[config.mk]
export PLATFORM = ihp-sg13g2
export DESIGN_NAME = counter_ctrl
export DESIGN_NICKNAME = d
export VERILOG_FILES = /design/src/rtl/counter_ctrl.sv
export SDC_FILE = /design/constraint.sdc
export NUM_CORES = 1
export LEC_CHECK = 0
export ABC_AREA = 1
export BUFFER_PORTS_ARGS = -buffer_cell sg13g2_buf_2
export CELL_PAD_IN_SITES_DETAIL_PLACEMENT = 1
export CELL_PAD_IN_SITES_GLOBAL_PLACEMENT = 1
export CORE_MARGIN = 20
export CORE_UTILIZATION = 30
export CTS_CLUSTER_DIAMETER = 50
export DETAILED_ROUTE_END_ITERATION = 8
export GPL_ROUTABILITY_DRIVEN = 1
export HOLD_SLACK_MARGIN = 0.15
export PLACE_DENSITY_LB_ADDON = 0.1
export SYNTH_ARGS = -nofsm -noshare
export SYNTH_HDL_FRONTEND = slang
export SYNTH_SLANG_ARGS = --single-unit
[constraint.sdc]
create_clock -name clock -period 2 [get_ports clock]
set_input_delay 0 -clock clock [delete_from_list [all_inputs] [get_ports clock]]
set_output_delay 0 -clock clock [all_outputs]
set_load 0.01 [all_outputs]
[src/rtl/counter_ctrl.sv]
// Button front end for the display counter: sync, debounce and press detection on four buttons, run FSM, rate prescaler.
// Latency: raw edge sampled at edge k reaches the outputs at edge k+DB_CYCLES+3; no backpressure, all outputs registered.
module counter_ctrl #(
    parameter int DIV       = 50000,
    parameter int DB_CYCLES = 500000
) (
    input  logic clock,
    input  logic reset,
    input  logic btn_run,
    input  logic btn_dir,
    input  logic btn_mode,
    input  logic btn_clr,
    output logic enable1,
    output logic enable2,
    output logic updown,
    output logic freerun,
    output logic count_clr
);

    localparam logic [23:0] DB_MAX  = 24'(DB_CYCLES - 1);
    localparam logic [23:0] PRE_MAX = 24'(DIV - 1);
    localparam int B_RUN  = 0;
    localparam int B_DIR  = 1;
    localparam int B_MODE = 2;
    localparam int B_CLR  = 3;

    typedef enum logic {ST_STOP, ST_RUN} run_state_t;

    logic [3:0]  sync1_q, sync1_d;
    logic [3:0]  sync2_q, sync2_d;
    logic [3:0]  stable_q, stable_d;
    logic [3:0]  stable_prev_q, stable_prev_d;
    logic [3:0]  press_q, press_d;
    logic [23:0] db_cnt_q [4];
    logic [23:0] db_cnt_d [4];
    logic [23:0] pre_q, pre_d;
    run_state_t  state_q, state_d;
    logic        enable1_q, enable1_d;
    logic        enable2_q, enable2_d;
    logic        updown_q, updown_d;
    logic        freerun_q, freerun_d;
    logic        count_clr_q, count_clr_d;

    // Debounce: a level change is accepted only after DB_CYCLES consecutive differing samples.
    always_comb begin
        sync1_d       = {btn_clr, btn_mode, btn_dir, btn_run};
        sync2_d       = sync1_q;
        stable_d      = stable_q;
        stable_prev_d = stable_q;
        press_d       = stable_q & ~stable_prev_q;
        for (int i = 0; i < 4; i++) begin
            db_cnt_d[i] = db_cnt_q[i];
            if (sync2_q[i] == stable_q[i]) begin
                db_cnt_d[i] = '0;
            end else if (db_cnt_q[i] == DB_MAX) begin
                stable_d[i] = sync2_q[i];
                db_cnt_d[i] = '0;
            end else begin
                db_cnt_d[i] = db_cnt_q[i] + 24'd1;
            end
        end
    end

    always_comb begin
        state_d     = state_q;
        pre_d       = pre_q;
        enable2_d   = 1'b0;
        if (press_q[B_RUN]) begin
            state_d = (state_q == ST_RUN) ? ST_STOP : ST_RUN;
        end
        // Prescaler restarts from 0 on every run entry and on every clear.
        if (press_q[B_CLR] || press_q[B_RUN] || (state_q == ST_STOP)) begin
            pre_d = '0;
        end else if (pre_q == PRE_MAX) begin
            pre_d     = '0;
            enable2_d = 1'b1;
        end else begin
            pre_d = pre_q + 24'd1;
        end
        enable1_d   = press_q[B_CLR] | (state_d == ST_RUN);
        updown_d    = updown_q ^ press_q[B_DIR];
        freerun_d   = freerun_q ^ press_q[B_MODE];
        count_clr_d = press_q[B_CLR];
    end

    always_ff @(posedge clock) begin
        if (reset) begin
            sync1_q       <= '0;
            sync2_q       <= '0;
            stable_q      <= '0;
            stable_prev_q <= '0;
            press_q       <= '0;
            for (int i = 0; i < 4; i++) begin
                db_cnt_q[i] <= '0;
            end
            pre_q       <= '0;
            state_q     <= ST_STOP;
            enable1_q   <= 1'b0;
            enable2_q   <= 1'b0;
            updown_q    <= 1'b1;
            freerun_q   <= 1'b1;
            count_clr_q <= 1'b0;
        end else begin
            sync1_q       <= sync1_d;
            sync2_q       <= sync2_d;
            stable_q      <= stable_d;
            stable_prev_q <= stable_prev_d;
            press_q       <= press_d;
            for (int i = 0; i < 4; i++) begin
                db_cnt_q[i] <= db_cnt_d[i];
            end
            pre_q       <= pre_d;
            state_q     <= state_d;
            enable1_q   <= enable1_d;
            enable2_q   <= enable2_d;
            updown_q    <= updown_d;
            freerun_q   <= freerun_d;
            count_clr_q <= count_clr_d;
        end
    end

    assign enable1   = enable1_q;
    assign enable2   = enable2_q;
    assign updown    = updown_q;
    assign freerun   = freerun_q;
    assign count_clr = count_clr_q;

endmodule
==> impl_results.md <==
- Area grow syn2layout: 27.8%
- Avg WL per Cell: roughly 18 um
- DRT Metal2 WL: between 10000 and 15000 um
- Critical path's largest stage delay: 0.19 ns
- Critical Path AT: 2.10 ns
- Overall die height: between 200 and 250 um
- Fmax: 540 MHz
- Crit Path Max Fanout: 4
- Cell count after placement: 911
- Max-slew headroom: 88.2%
- Finished Core Util: 39.0%
- Worst endpoint required time: 2.25 ns
- Worst VDD drop: 9.90 mV
- GRT Util Overall: 4.27%
- Pre-antenna DRT Iters: 4
- Pwr Density: 488 mW/mm^2
- Core outline area: ~0.039 sq mm
- Clock buffer depth: 3
- Post-layout min period: 1.85 ns
- Synth cell types: 29
- Power Total: between 7 and 8 mW
- Seq cells post-synth: 146
- Crit path buf inv count: 1
- CTS Buf Count: 49
- Crit Path Class: register to register
- Max-cap viol count: 0
- Period utilisation layout: 92.5%
- Final setup vio count: 0
- Diode count: 0
- Gr ovfl total: 0
- Metal3 WL: about 7600 um
- Worst slew pin tran: 0.295 ns
- CTS Sinks: 146
- Metal4 WL: 140 um
- Lkg Pwr: 1470 nW
- Vias in the first global route: 5344
- Crit-path slowest cell: dfrbpq_2
- Worst setup SP type: register
- Share of cells above drive strength 1: 12.6%
- Layout Nets: ~990
- First-pass GRT wire length: 30000 um
- Clock Pin Slew Worst Setup and Hold Paths: approximately 0.030 ns
- Antenna Nets Post-Route: 0
- Initial antenna violation count: 0
- Final hold viol count: 0
- Pins Over Slew Limit: 0
- Pins over their fanout limit: 1
- Drc violations: 0
- Failing checks: max-fanout violations
- DR vias: 4981
- I/O Buffers: 10
- WHS: ~0.18 ns
- Register area share after synthesis: 59.8%
- HP Class: primary input to register
- R2R Setup Slk: 0.15 ns
- Die X: between 200 and 250 um
- Drt initial violations: 118
- Commonest cells after routing, fill and taps aside: 146 x nor2_1, 146 x tiehi, 144 x dfrbpq_1
- Routability cong.: between 0.4 and 0.5
- Area of the mapped netlist: 0.0120 sq mm
- Rows: 52
- RSZ-0062 raised after global routing: yes
- CP endpoint kind: register
- Pin count of the biggest net entering global routing: 17
- Clock Latency Late Sink: 0.37 ns
- Tapcell count: 0
- IO Count: 11
- Post-DP HPWL: around 13000 um
- Filler Cells Inserted: about 2.8k
- H-Tree Depth: 5
- Clock Skew: 0.00582 ns
- CTS tree: built
- Outcome: complete, but fails checks
- Routed WL: between 15000 and 20000 um
- Synth Warn #: 1
- Crit-path cells: nand2_2 > nor2b_2 > nand2_2 > nor2b_2 > nand2_2 > nor2b_2 > nand2_2 > nor2b_2 > nand2_2 > nor2b_2 > nand2_2 > nor2b_2 > nand2_2 > nor2b_2 > nand3_1 > nor3_2 > buf_1 > nand2b_2 > xnor2_1 > nor2_1
- Die area: 0.0574 sq mm
- Avg Cell Area, Syn: about 17 sq um
- TNS Setup: 0 ns
- Root buf cell: buf_8
- Post-Layout Cell Count: about 1000
- CP top delay family: simple AND/OR/NAND/NOR gates
- Initial Utilization: 30.5%
- DR vias/cell: approximately 5
- Cells after synthesis: 724
worst min-delay path: stages:
cell,delay [ns]
dlygate4sd3_1,0.36
buf_2,0.07
nor2b_1,0.07
metal layers:
metal | vias to the layer above | share of wire (%) | global-route usage [%]
Metal5 | - | 0 | 0
Metal4 | 0 | 0.78 | 0
Metal3 | 15 | 42 | 7.07
Metal2 | 2116 | 57 | 10.3
Metal1 | 2850 | - | -
cells in the mapped netlist:
library cell,instances,area [sq um]
nor2_1,147,1070
nand2b_1,6,54.4
nor3_2,8,131
nor4_2,3,65.3
o21ai_1,9,81.6
inv_1,99,539
and2_1,6,54.4
dfrbpq_1,146,7150
or4_1,1,14.5
nor2b_2,19,241
nand2b_2,1,14.5
nor2_2,3,32.7
nor3_1,120,1090
xnor2_1,5,72.6
xor2_1,2,29.0
mux2_1,1,18.1
nand2_2,8,87.1
buf_1,14,102
a21oi_1,14,127
and3_1,3,38.1
nand2_1,50,363
tiehi,1,7.26
a21o_1,1,12.7
and4_1,1,14.5
nand3_1,17,154
nand3b_1,2,25.4
nand4_1,8,87.1
nor4_1,12,131
nor2b_1,17,154
final cells by class:
cell class | count | area [sq um] | area share, %
repair buffers | 81 | 706 | 4.62
clock inverters | 14 | 76.2 | 0.499
multi-input cells | 464 | 4250 | 27.8
flip-flops and latches | 146 | 7160 | 46.8
tie cells | 146 | 1060 | 6.93
inverters | 99 | 539 | 3.53
clock buffers | 49 | 1500 | 9.84
cells by family (layout without fill, tap and decap cells):
kind of cell | count (synthesis) | count (layout) | share of synthesized area [%]
mux | 1 | 1 | 0.152
other cells | 1 | 146 | 0.0607
simple gates | 432 | 432 | 31.9
buf+inv | 113 | 243 | 5.36
flops | 146 | 146 | 59.8
compound gates | 24 | 24 | 1.85
xor+xnor | 7 | 7 | 0.850
stage by stage:
stage               setup slack, ns  cell area [sq um]
finish                        0.150              15300
floorplan                     0.204              13000
global placement             0.0583              13300
CTS                          0.0191              15100
detailed placement           0.0272              13300
global route                -0.0533              15300
power by group:
part           total (mW)  internal [mW]  switching [mW]
clock network        3.42           2.39            1.03
registers            3.96           3.96         0.00310
logic              0.0725         0.0213          0.0511
total                7.46           6.37            1.08
repair_timing:
action	CTS	global route
setup buffers	0	15
setup endpoints to repair	0	24
endpoints found under the hold margin	25	0
hold buffers	10	0
resized for setup	0	23
sequential cells by signal, summed over array words and instances (netlist names):
signal and flops:
state_q 1, sync2_q 4, press_q 4, freerun 1, pre_q 24, count_clr 1, stable_prev_d 4, enable2 1
enable1 1, sync1_q 4, updown 1, db_cnt_q 96, stable_prev_q 4
path summary, 6_finish.rpt:
check,from,endpoint,cells past startpoint
max,db_cnt_q[1][0],db_cnt_q[1][22],20
min reg2reg,stable_prev_q[3],press_q[3],1
min,btn_dir,sync1_q[1],3
max reg2reg,db_cnt_q[1][0],db_cnt_q[1][22],20
(Power assumes the default switching activity.)
